`config.mk`:
```
export PLATFORM = ihp-sg13g2
export DESIGN_NAME = register_deserializer_sipo
export DESIGN_NICKNAME = d
export VERILOG_FILES = /design/src/rtl/register_deserializer_sipo.sv
export SDC_FILE = /design/constraint.sdc
export NUM_CORES = 1
export LEC_CHECK = 0
export CAP_MARGIN = 0
export CORE_AREA = 20 20 83 86
export CTS_BUF_LIST = sg13g2_buf_2 sg13g2_buf_4 sg13g2_buf_8
export CTS_CLUSTER_DIAMETER = 150
export DETAILED_ROUTE_END_ITERATION = 7
export DIE_AREA = 0 0 103 106
export DONT_BUFFER_PORTS = 1
export SETUP_SLACK_MARGIN = 0.05
export SYNTH_ARGS = -nofsm -noshare
export SYNTH_HDL_FRONTEND = slang
export SYNTH_SLANG_ARGS = --single-unit
export TNS_END_PERCENT = 20
```
`constraint.sdc`:
```
create_clock -name clk -period 1.1 [get_ports clk]
set_clock_uncertainty 0.05 [all_clocks]
set_input_delay 0.22 -clock clk [delete_from_list [all_inputs] [get_ports clk]]
set_output_delay 0.22 -clock clk [all_outputs]
set_load 0.005 [all_outputs]
```
`src/rtl/register_deserializer_sipo.sv`:
```
// -----------------------------------------------------------------------------
// register_deserializer_sipo
//   Serial-in, parallel-out deserializer. Assembles a bit stream into WIDTH-bit
//   words and presents each word through a one-entry valid/ready buffer that
//   feeds the downstream PIPO storage register. A two-state controller
//   (COLLECT / HOLD) back-pressures the serial source while a finished word
//   waits for the buffer to drain.
//
// Optional feature macro: DESER_PARITY_EN
//   defined   : each frame is WIDTH data bits plus one even-parity bit;
//               parity_err is registered alongside the word.
//   undefined : frame is WIDTH bits, parity_err is tied to 0.
//
// Ports
//   clk           in   clock, all state changes on posedge
//   clear_n       in   synchronous active-low reset
//   serial_in     in   serial data bit
//   serial_valid  in   serial_in carries a bit this cycle
//   serial_ready  out  block accepts a bit this cycle (decoded from state)
//   parallel_out  out  [WIDTH-1:0] buffered word
//   out_valid     out  parallel_out holds an undelivered word
//   out_ready     in   downstream takes the word this cycle
//   parity_err    out  parity flag of the buffered word
// -----------------------------------------------------------------------------
module register_deserializer_sipo #(
  parameter int WIDTH     = 4,
  parameter bit MSB_FIRST = 1'b1
) (
  input  logic             clk,
  input  logic             clear_n,
  input  logic             serial_in,
  input  logic             serial_valid,
  output logic             serial_ready,
  output logic [WIDTH-1:0] parallel_out,
  output logic             out_valid,
  input  logic             out_ready,
  output logic             parity_err
);

`ifdef DESER_PARITY_EN
  localparam int FRAME = WIDTH + 1;
`else
  localparam int FRAME = WIDTH;
`endif
  localparam int            CW   = $clog2(FRAME);
  localparam logic [CW-1:0] LAST = CW'(FRAME - 1);

  typedef enum logic [0:0] {
    ST_COLLECT = 1'b0,
    ST_HOLD    = 1'b1
  } state_t;

  state_t             state_r;
  state_t             state_next_s;
  logic [CW-1:0]      bit_count_r;
  logic [WIDTH-1:0]   shift_r;
  logic [WIDTH-1:0]   shift_next_s;
  logic [WIDTH-1:0]   word_s;
  logic [WIDTH-1:0]   parallel_r;
  logic               out_valid_r;
  logic               accept_s;
  logic               last_s;
  logic               data_bit_s;
  logic               buf_free_s;
  logic               load_new_s;
  logic               load_held_s;

  assign serial_ready = (state_r == ST_COLLECT);
  assign accept_s     = serial_valid && serial_ready;
  assign last_s       = (bit_count_r == LAST);
  assign buf_free_s   = !out_valid_r || out_ready;
  assign parallel_out = parallel_r;
  assign out_valid    = out_valid_r;

  assign shift_next_s = MSB_FIRST ? {shift_r[WIDTH-2:0], serial_in}
                                  : {serial_in, shift_r[WIDTH-1:1]};

`ifdef DESER_PARITY_EN
  // The trailing parity bit is not shifted in, so the word is already complete
  // in shift_r when the last frame bit arrives.
  assign data_bit_s = (bit_count_r != LAST);
  assign word_s     = shift_r;
`else
  // Without parity the last frame bit is a data bit, so the word being loaded
  // is the shift register including this cycle's bit.
  assign data_bit_s = 1'b1;
  assign word_s     = shift_next_s;
`endif

  // State register for the COLLECT/HOLD controller.
  always_ff @(posedge clk) begin
    if (!clear_n) begin
      state_r <= ST_COLLECT;
    end else begin
      state_r <= state_next_s;
    end
  end

  // Next-state decode: stall in HOLD when a finished word finds the buffer busy.
  always_comb begin
    state_next_s = state_r;
    load_new_s   = 1'b0;
    load_held_s  = 1'b0;
    case (state_r)
      ST_COLLECT: begin
        if (accept_s && last_s) begin
          if (buf_free_s) begin
            load_new_s   = 1'b1;
            state_next_s = ST_COLLECT;
          end else begin
            state_next_s = ST_HOLD;
          end
        end else begin
          state_next_s = ST_COLLECT;
        end
      end
      ST_HOLD: begin
        if (out_ready) begin
          load_held_s  = 1'b1;
          state_next_s = ST_COLLECT;
        end else begin
          state_next_s = ST_HOLD;
        end
      end
      default: begin
        state_next_s = ST_COLLECT;
      end
    endcase
  end

  // Bit assembly: shift accepted data bits and track position within the frame.
  always_ff @(posedge clk) begin
    if (!clear_n) begin
      shift_r     <= {WIDTH{1'b0}};
      bit_count_r <= {CW{1'b0}};
    end else if (accept_s) begin
      bit_count_r <= last_s ? {CW{1'b0}} : bit_count_r + CW'(1'b1);
      if (data_bit_s) begin
        shift_r <= shift_next_s;
      end
    end
  end

  // Output buffer: load a fresh or held word, otherwise drop valid on transfer.
  always_ff @(posedge clk) begin
    if (!clear_n) begin
      parallel_r  <= {WIDTH{1'b0}};
      out_valid_r <= 1'b0;
    end else if (load_new_s) begin
      parallel_r  <= word_s;
      out_valid_r <= 1'b1;
    end else if (load_held_s) begin
      parallel_r  <= shift_r;
      out_valid_r <= 1'b1;
    end else if (out_valid_r && out_ready) begin
      out_valid_r <= 1'b0;
    end
  end

`ifdef DESER_PARITY_EN
  logic par_bit_r;
  logic parity_err_r;

  // Even parity over data plus parity bit; a nonzero result flags an error.
  function automatic logic frame_parity(input logic [WIDTH-1:0] data,
                                        input logic             pbit);
    return ^{data, pbit};
  endfunction

  // Parity tracking: keep the received parity bit for a held word and
  // register the error flag together with the word it belongs to.
  always_ff @(posedge clk) begin
    if (!clear_n) begin
      par_bit_r    <= 1'b0;
      parity_err_r <= 1'b0;
    end else begin
      if (accept_s && last_s) begin
        par_bit_r <= serial_in;
      end
      if (load_new_s) begin
        parity_err_r <= frame_parity(shift_r, serial_in);
      end else if (load_held_s) begin
        parity_err_r <= frame_parity(shift_r, par_bit_r);
      end
    end
  end

  assign parity_err = parity_err_r;
`else
  assign parity_err = 1'b0;
`endif

endmodule

```
==> results of run 1 <==
==> through the flow <==
stage | utilization, % | power [mW] | area (µm²) | std cells | setup WS [ps]
2_1_floorplan | - | 0.650 | 1160 | 74 | 242
3_3_place_gp | 30.4 | 0.655 | 1150 | 73 | 117
3_5_place_dp | 30.4 | 0.657 | 1150 | 73 | 34.2
4_1_cts | 31.5 | 0.793 | 1190 | 77 | 120
5_1_grt | 31.6 | 0.811 | 1190 | 77 | 89.1
6_report | 31.6 | 0.788 | 1190 | 77 | 147
==> sequential cells by signal, indices dropped and copies added, names as in the netlist <==
| name | cells |
|---|---|
| state_r | 1 |
| bit_count_r | 2 |
| shift_r | 4 |
| out_valid | 1 |
| parallel_out | 4 |
==> timing repair <==
item,4_1_cts,5_1_grt
setup buffers,1,0
pin swaps,1,0
endpoints found under the setup margin,2,1
gates resized for setup,0,1
==> routing by layer <==
metal / GRT usage (%) / vias up
Metal4: 0 / 0
Metal3: 3.59 / 6
Metal5: 0 / -
Metal2: 7.26 / 213
Metal1: - / 243
==> cell usage after synthesis, types with 2 or more instances <==
| cell | count |
|---|---|
| a21o_1 | 4 |
| a21oi_1 | 6 |
| a221oi_1 | 4 |
| buf_1 | 2 |
| dfrbpq_1 | 12 |
| inv_1 | 2 |
| nand2_1 | 5 |
| nand2b_1 | 6 |
| nand4_1 | 2 |
| nor2_1 | 6 |
| o21ai_1 | 4 |
==> placed cells by master (no fill, tap or decap), drive strengths merged <==
cell,netlist,final
a21o,4,4
a21oi,6,6
a221oi,4,4
and2,1,1
and3,1,1
buf,3,6
dfrbpq,12,12
inv,2,2
nand2,5,5
nand2b,6,6
nand3b,1,1
nand4,2,2
nor2,6,6
nor2b,2,2
o21ai,4,4
tiehi,1,12
tielo,1,1
xnor2,1,1
xor2,1,1
==> kinds of logic after synthesis <==
family / count (synthesis)
AOI/OAI and AO/OA: 18
DFF: 12
and+or+nand+nor: 24
other: 2
buffers and inverters: 5
xor gates and xnor gates: 2
==> how the worst max path moves through the flow <==
stage	startpoint	endpoint	slack, ps	depth (start not counted)
2_1_floorplan	serial_valid	parallel_out[0]	240	3
3_3_place_gp	serial_valid	parallel_out[2]	120	3
3_5_place_dp	serial_valid	parallel_out[0]	30	3
4_1_cts	state_r	parallel_out[0]	120	4
5_1_grt	state_r	parallel_out[0]	90	4
6_report	state_r	parallel_out[0]	150	4
==> layout make-up <==
class / count / area (µm²) / area share, %
tie: 13 / 94.3 / 7.91
timing repair buffer: 3 / 29.0 / 2.44
sequential: 12 / 590 / 49.5
clock buffer: 3 / 27.2 / 2.28
multi-input combinational: 44 / 441 / 37.0
inverter: 2 / 10.9 / 0.913
==> critical path: cells and delay by family (launching register included) <==
family | cells | cell delay (ps)
AO/OA/AOI/OAI | 1 | 170
AND/OR/NAND/NOR | 2 | 220
buffers and inverters | 1 | 120
flip-flops | 1 | 240
==> power groups by stage <==
stage                     Clock [mW]  Sequential (mW)  Combinational (mW)
final                          0.141            0.611              0.0361
after global routing           0.160            0.611              0.0407
after CTS                      0.147            0.610              0.0352
after detailed placement           0            0.623              0.0343
after global placement             0            0.622              0.0334
after floorplan                    0            0.620              0.0307
==> impl_metrics.ini, run 1 <==
[yosys]
netlist-cell-type-count = 21
synth.avg_cell_area_um2 = 17.1
synth-main-ff-cell = dfrbpq_1
muxShareOfSynthArea_pct = 0
yosysWarnings = 1
ys_ff_latch = 12
synth_compound_area_share_pct = 18.5
synth_xor_area_share_pct = 2.69
synth_top_area_share_pct = 54.5
netlist_area_mm2 = 0.00108
synth_comb_area_leader = simple AND/OR/NAND/NOR gates
yosysSeqAreaShare_pct = 54.5
synthCells = 63
synthTopCellsByArea = dfrbpq_1, a221oi_1, a21oi_1
yosysTopAreaCell = dfrbpq_1
synthSimpleGateAreaFrac_pct = 19.7

[floorplan]
taps = 0
fp.dieArea_mm2 = 0.0109
io_pins = 12
start_util_pct = 28.6
die_width_um = 103
die_y_um = 106
core_area_mm2 = 0.00377
row_count = 16

[detailed_routing]
wirelength_um = 1800
dr.pass1.iters = 4
ant_nets = 0
maxUsedRoutingLayer = Metal4
first_iter_violations = 64
drc = 0
vias_per_cell = 6.00
wl_per_cell_um = 23.4
wl_metal4_um = 12
dr_wl_metal3_um = 773
wirelength_metal2_um = 1020
vias = 462

[pwr]
seq_power_share_pct = 77.6
pwr-share-comb_pct = 4.6
leakagePower_nw = 164
power_frac_clock_pct = 17.8
p_switching_mw = 0.115
power_density_mw_per_mm2 = 661
swShare_pct = 14.6
power.internal_mw = 0.673
vdd_drop_max_mv = 2.51

[timing]
min_period_ps = 953
rsz0062_at_grt = false
fmax_ghz = 1.05
relSlewSlack_pct = 93.6
setup-tns-final_ps = 0
period_share_pct = 86.7
hold_violations = 0
hold_slack_ps = 79.4
slew_viol_final = 0
tightest_slew_ps = 161
drv_fanout = 0
setup_viol = 0

[worst_setup_path]
r2r-start = state_r
path_cells = nor2b_2, nand4_1, buf_4, a221oi_1
critPathKind = flip-flop to flip-flop
rrSetupSlack_ps = 150
cp_max_fo = 8
critical_path_arrival_ps = 910
cp-start-kind = flip-flop
r2r_cells = 4
crit_slowest_cell = dfrbpq_2
cp-end-kind = flip-flop
cp_slowest_stage_delay_ps = 240
reg2reg_to = parallel_out[0]
required_ps = 1060

[worst_hold_path]
hold_path_depth = 2
hold_class = primary input to flip-flop
min_from = clear_n
min_to = state_r

[placement]
gp_congestion = 0.464
post-dp-hpwl_um = 1450
portBuffers = 0

[final_layout]
antenna_cells = 0
finalNetCount = 84
areaGrowthSynthToFinish_pct = 10.6
drive_above_1_share_pct = 7.79
nFillCells = 251

[grt]
antenna_found_initial = 0
grt_pass1_wl_um = 2950
grt_max_degree = 9
grt_overflow = 0
grt_pass1_vias = 475
grt_usage_pct = 2.57

[clock_network]
cts_buffers = 3
clockBufferDepth = 2
h-tree-depth = 1
path_clk_slew_ps = 70
clock-sinks = 12
cts_hold_buf = 0
cts_root_buffer = buf_2
clock_latency_ps = 170
cts_tree = built

[job]
maxCapViolCount = 0

[run_status]
status = finished, final reports clean
Note: power is estimated with default switching activity, not from simulation.
==> inputs of run 2 (changes only) <==
==> constraint.sdc (replaced) <==
create_clock -name clk -period 1.2 [get_ports clk]
set_clock_uncertainty 0.05 [all_clocks]
set_input_delay 0.24 -clock clk [delete_from_list [all_inputs] [get_ports clk]]
set_output_delay 0.24 -clock clk [all_outputs]
set_load 0.005 [all_outputs]
==> run 2 against run 1 <==
Count of clock-buffer cells in the layout unchanged. Highest routed layer unchanged. Core utilization down 0.43 points. Flip-flop and latch count unchanged. Critical path depth down 1. Maximum frequency down 8.1%. Register-to-register slack better by 20 ps. Non-clock buffer count down 1. Critical endpoint is now parallel_out[2]. Total power down 9.2%.
==> impl_metrics.ini, run 2 (synthesis results as in run 1) <==
[floorplan]
start_util_pct = 28.6
io_pins = 12
core_area_mm2 = 0.00377
die_width_um = 103
fp.dieArea_mm2 = 0.0109
row_count = 16
taps = 0
die_y_um = 106

[grt]
grt-busiest-layer = Metal2
grt_overflow = 0
grt_pass1_wl_um = 2660
grt_max_degree = 9
antenna_found_initial = 0
grtUsagemetal2_pct = 6.48
grt_pass1_vias = 444
grt_usage_pct = 2.47
grt_use_metal4_pct = 0
metal3_usage_pct = 3.79

[job]
maxCapViolCount = 0

[final_layout]
post-route-cell-area_mm2 = 0.00118
antenna_cells = 0
drive_above_1_share_pct = 5.26
fin_cells = 76
nFillCells = 259
finalNetCount = 83
final_cell_mix = dfrbpq_1, tiehi, nand2b_1, a21oi_1, nor2_1
post-route-util_pct = 31.2
areaGrowthSynthToFinish_pct = 9.09

[pwr]
leakagePower_nw = 163
vdd_drop_max_mv = 1.68
power_mw = 0.715
power_density_mw_per_mm2 = 609

[detailed_routing]
vias = 440
wl_per_cell_um = 21.2
ant_nets = 0
drc = 0
dr.pass1.iters = 2
vias_per_cell = 5.79
wirelength_um = 1610
first_iter_violations = 46

[clock_network]
clock-sinks = 12
h-tree-depth = 1
path_clk_slew_ps = 60
cts_tree = built
clockBufferDepth = 2
cts_root_buffer = buf_2
clock_latency_ps = 160
cts_hold_buf = 0
post_cts_resized = 0
postCtsSetupBuffers = 0
cts_buffers = 3

[worst_hold_path]
min_to = state_r
hold_path_depth = 2
min_from = clear_n
hold_class = primary input to flip-flop

[worst_setup_path]
r2r_cells = 3
cp_max_fo = 8
reg2reg_to = parallel_out[2]
required_ps = 1170
critPathKind = flip-flop to flip-flop
r2r-start = state_r
cp-end-kind = flip-flop
cp-start-kind = flip-flop
critical_path_arrival_ps = 1010
rrSetupSlack_ps = 160

[placement]
place_area_mm2 = 0.00115
dp_slack_ps = 169
post-dp-hpwl_um = 1280
portBuffers = 0
gp_congestion = 0.464
dp_cells = 73

[timing]
drv_fanout = 0
relSlewSlack_pct = 89.1
tightest_slew_ps = 273
rsz0062_at_grt = false
hold_violations = 0
min_period_ps = 1040
hold_slack_ps = 109
fmax_ghz = 0.964
period_share_pct = 86.5
setup-tns-final_ps = 0
slew_viol_final = 0
setup_viol = 0
setup_ws_ps = 162

[run_status]
status = finished, final reports clean
[run 2: cell types whose count changed in the layout (fill, tap and decap cells not counted), sizes merged]
cell | previous run | this run
buf | 6 | 5
[run 2: per-layer routing]
layer / routed length [µm] / vias to the layer above
Metal1: - / 243
Metal5: 0 / -
Metal2: 884 / 195
Metal3: 716 / 2
Metal4: 7 / 0
[run 2: worst max path at each step]
stage,startpoint,endpoint,slack [ps],cells past startpoint
final,state_r,parallel_out[2],160,3
after global routing,state_r,parallel_out[2],60,3
after CTS,state_r,parallel_out[2],160,3
after detailed placement,serial_valid,parallel_out[2],170,3
after global placement,serial_valid,parallel_out[2],200,3
after floorplan,serial_valid,parallel_out[0],320,3
[run 2: final cells by class]
type,count,area [µm²],area share (%)
flip-flops and latches,12,588,50.0
multi-input cells,44,441,37.5
clock buffers,3,27.2,2.31
repair buffers,2,14.5,1.23
tie cells,13,94.3,8.02
inverters,2,10.9,0.926
[run 2: worst max-delay path: stages, from the launching register on]
cell      delay [ps]
dfrbpq_1         260
nor2b_2          110
nand4_1          280
a221oi_1         200
[run 2: report_power, final]
part / internal [mW] / switching [mW]
Combinational: 0.0142 / 0.0173
Clock: 0.0499 / 0.0731
Sequential: 0.553 / 0.00816
Total: 0.617 / 0.0986
==> inputs of run 3 (changes only) <==
--- a/config.mk
+++ b/config.mk
@@ -6,12 +6,15 @@
 export NUM_CORES = 1
 export LEC_CHECK = 0
 export CAP_MARGIN = 0
+export CELL_PAD_IN_SITES_DETAIL_PLACEMENT = 1
+export CELL_PAD_IN_SITES_GLOBAL_PLACEMENT = 2
 export CORE_AREA = 20 20 83 86
 export CTS_BUF_LIST = sg13g2_buf_2 sg13g2_buf_4 sg13g2_buf_8
 export CTS_CLUSTER_DIAMETER = 150
 export DETAILED_ROUTE_END_ITERATION = 7
 export DIE_AREA = 0 0 103 106
 export DONT_BUFFER_PORTS = 1
+export PLACE_DENSITY_LB_ADDON = 0.1
 export SETUP_SLACK_MARGIN = 0.05
 export SYNTH_ARGS = -nofsm -noshare
 export SYNTH_HDL_FRONTEND = slang
==> run 3 against run 2 <==
Register-to-register slack improved by 90 ps. Count of clock-buffer cells in the layout is the same. Critical path depth grew 1. Sequential share of layout area decreased by 0.61 points. Design area is 1.2% higher. Via count is 2.3% higher. Routed wire length grew 21%. Setup slack improved by 94 ps. Final cell count is 1.3% higher. Die area is the same. Total power is 1.2% higher. Largest power group unchanged. Highest routed layer is now Metal3.
==> impl_metrics.ini, run 3 (synthesis results as in run 1) <==
[worst_hold_path]
hold_path_depth = 2
hold_class = primary input to flip-flop

[timing]
setup-tns-final_ps = 0
drv_fanout = 0
hold_slack_ps = 96.2
fmax_ghz = 1.06
slew_viol_final = 0
setup_viol = 0
period_share_pct = 78.6
min_period_ps = 944
relSlewSlack_pct = 92.9
rsz0062_at_grt = false
hold_violations = 0
tightest_slew_ps = 178

[floorplan]
fp.dieArea_mm2 = 0.0109
io_pins = 12
die_width_um = 103
die_y_um = 106
taps = 0
core_area_mm2 = 0.00377
row_count = 16
start_util_pct = 28.6

[detailed_routing]
wl_metal4_um = 0
dr_wl_metal3_um = 971
drc = 0
dr.pass1.iters = 3
ant_nets = 0
wirelength_um = 1940
first_iter_violations = 21
wirelength_metal2_um = 971
wl_per_cell_um = 25.2
vias = 450
vias_per_cell = 5.84

[placement]
gp_congestion = 0.469
dp_cells = 73
portBuffers = 0
post-dp-hpwl_um = 1520

[job]
maxCapViolCount = 0

[pwr]
swShare_pct = 14.8
vdd_drop_max_mv = 2.28
power.internal_mw = 0.616
power_density_mw_per_mm2 = 608
leakagePower_nw = 157
pwr-share-comb_pct = 4.5
p_switching_mw = 0.107
power_frac_clock_pct = 18.2
seq_power_share_pct = 77.3

[worst_setup_path]
path_cells = nor2b_2, nand4_1, buf_4, a221oi_1
cp_slowest_stage_delay_ps = 280
cp_max_fo = 8
crit_slowest_cell = dfrbpq_1
cp-start-kind = flip-flop
critPathKind = flip-flop to flip-flop
critical_path_arrival_ps = 920
rrSetupSlack_ps = 260
cp-end-kind = flip-flop
r2r_cells = 4
required_ps = 1170

[clock_network]
clock-sinks = 12
cts_root_buffer = buf_2
clockBufferDepth = 2
cts_tree = built
path_clk_slew_ps = 70
h-tree-depth = 1
cts_hold_buf = 0
clock_latency_ps = 170
cts_buffers = 3

[grt]
grt-busiest-layer = Metal2
grt_overflow = 0
grt_max_degree = 9
grt_usage_pct = 2.73
antenna_found_initial = 0
grtUsagemetal2_pct = 6.90
metal3_usage_pct = 4.38
grt_pass1_wl_um = 3070
grt_pass1_vias = 474
grt_use_metal4_pct = 0

[final_layout]
layout.area.seq_um2 = 588
finalNetCount = 84
nFillCells = 278
areaGrowthSynthToFinish_pct = 10.4
fin_cells = 77
multi_input_area_um2 = 441
drive_above_1_share_pct = 6.49
final_cell_mix = dfrbpq_1, tiehi, nand2b_1, a21oi_1, nor2_1
post-route-util_pct = 31.5
antenna_cells = 0

[run_status]
status = finished, final reports clean
[run 3: metrics by stage]
| step | area (µm²) | power [mW] | worst slack (ps) |
|---|---|---|---|
| 2_1_floorplan | 1160 | 0.596 | 322 |
| 3_3_place_gp | 1150 | 0.603 | 171 |
| 3_5_place_dp | 1150 | 0.603 | 155 |
| 4_1_cts | 1180 | 0.731 | 123 |
| 5_1_grt | 1190 | 0.750 | 148 |
| 6_report | 1190 | 0.724 | 256 |
[run 3: layout make-up]
type	count	area share (%)
Clock buffer	3	2.29
Multi-Input combinational cell	44	37.0
Timing Repair Buffer	3	2.44
Sequential cell	12	49.4
Inverter	2	0.915
Tie cell	13	7.93
[run 3: power by group through the flow]
stage          registers (mW)  clock network, mW  logic [mW]
2_1_floorplan           0.568                  0      0.0281
3_3_place_gp            0.570                  0      0.0322
3_5_place_dp            0.571                  0      0.0319
4_1_cts                 0.559              0.140      0.0322
5_1_grt                 0.558              0.154      0.0377
6_report                0.559              0.131      0.0329
[run 3: worst paths after layout]
kind | startpoint | end
hold / removal | clear_n | state_r
hold reg to reg | shift_r[3] | shift_r[3]
setup / recovery | state_r | parallel_out[3]
setup reg to reg | state_r | parallel_out[3]
[run 3: per-layer routing]
metal / vias up / share of wire [%]
Metal3: 0 / 50
Metal5: - / 0
Metal1: 242 / -
Metal4: 0 / 0
Metal2: 208 / 50
[run 3: timing repair]
item / 4_1_cts / 5_1_grt
setup endpoints to repair: 0 / 2
setup buffers: 0 / 1
resized for setup: 0 / 0
[run 3: critical path: cells and delay by family (launching register included)]
family / cells / cell delay [ps]
flops: 1 / 280
compound gates: 1 / 140
buf+inv: 1 / 110
simple gates: 2 / 220
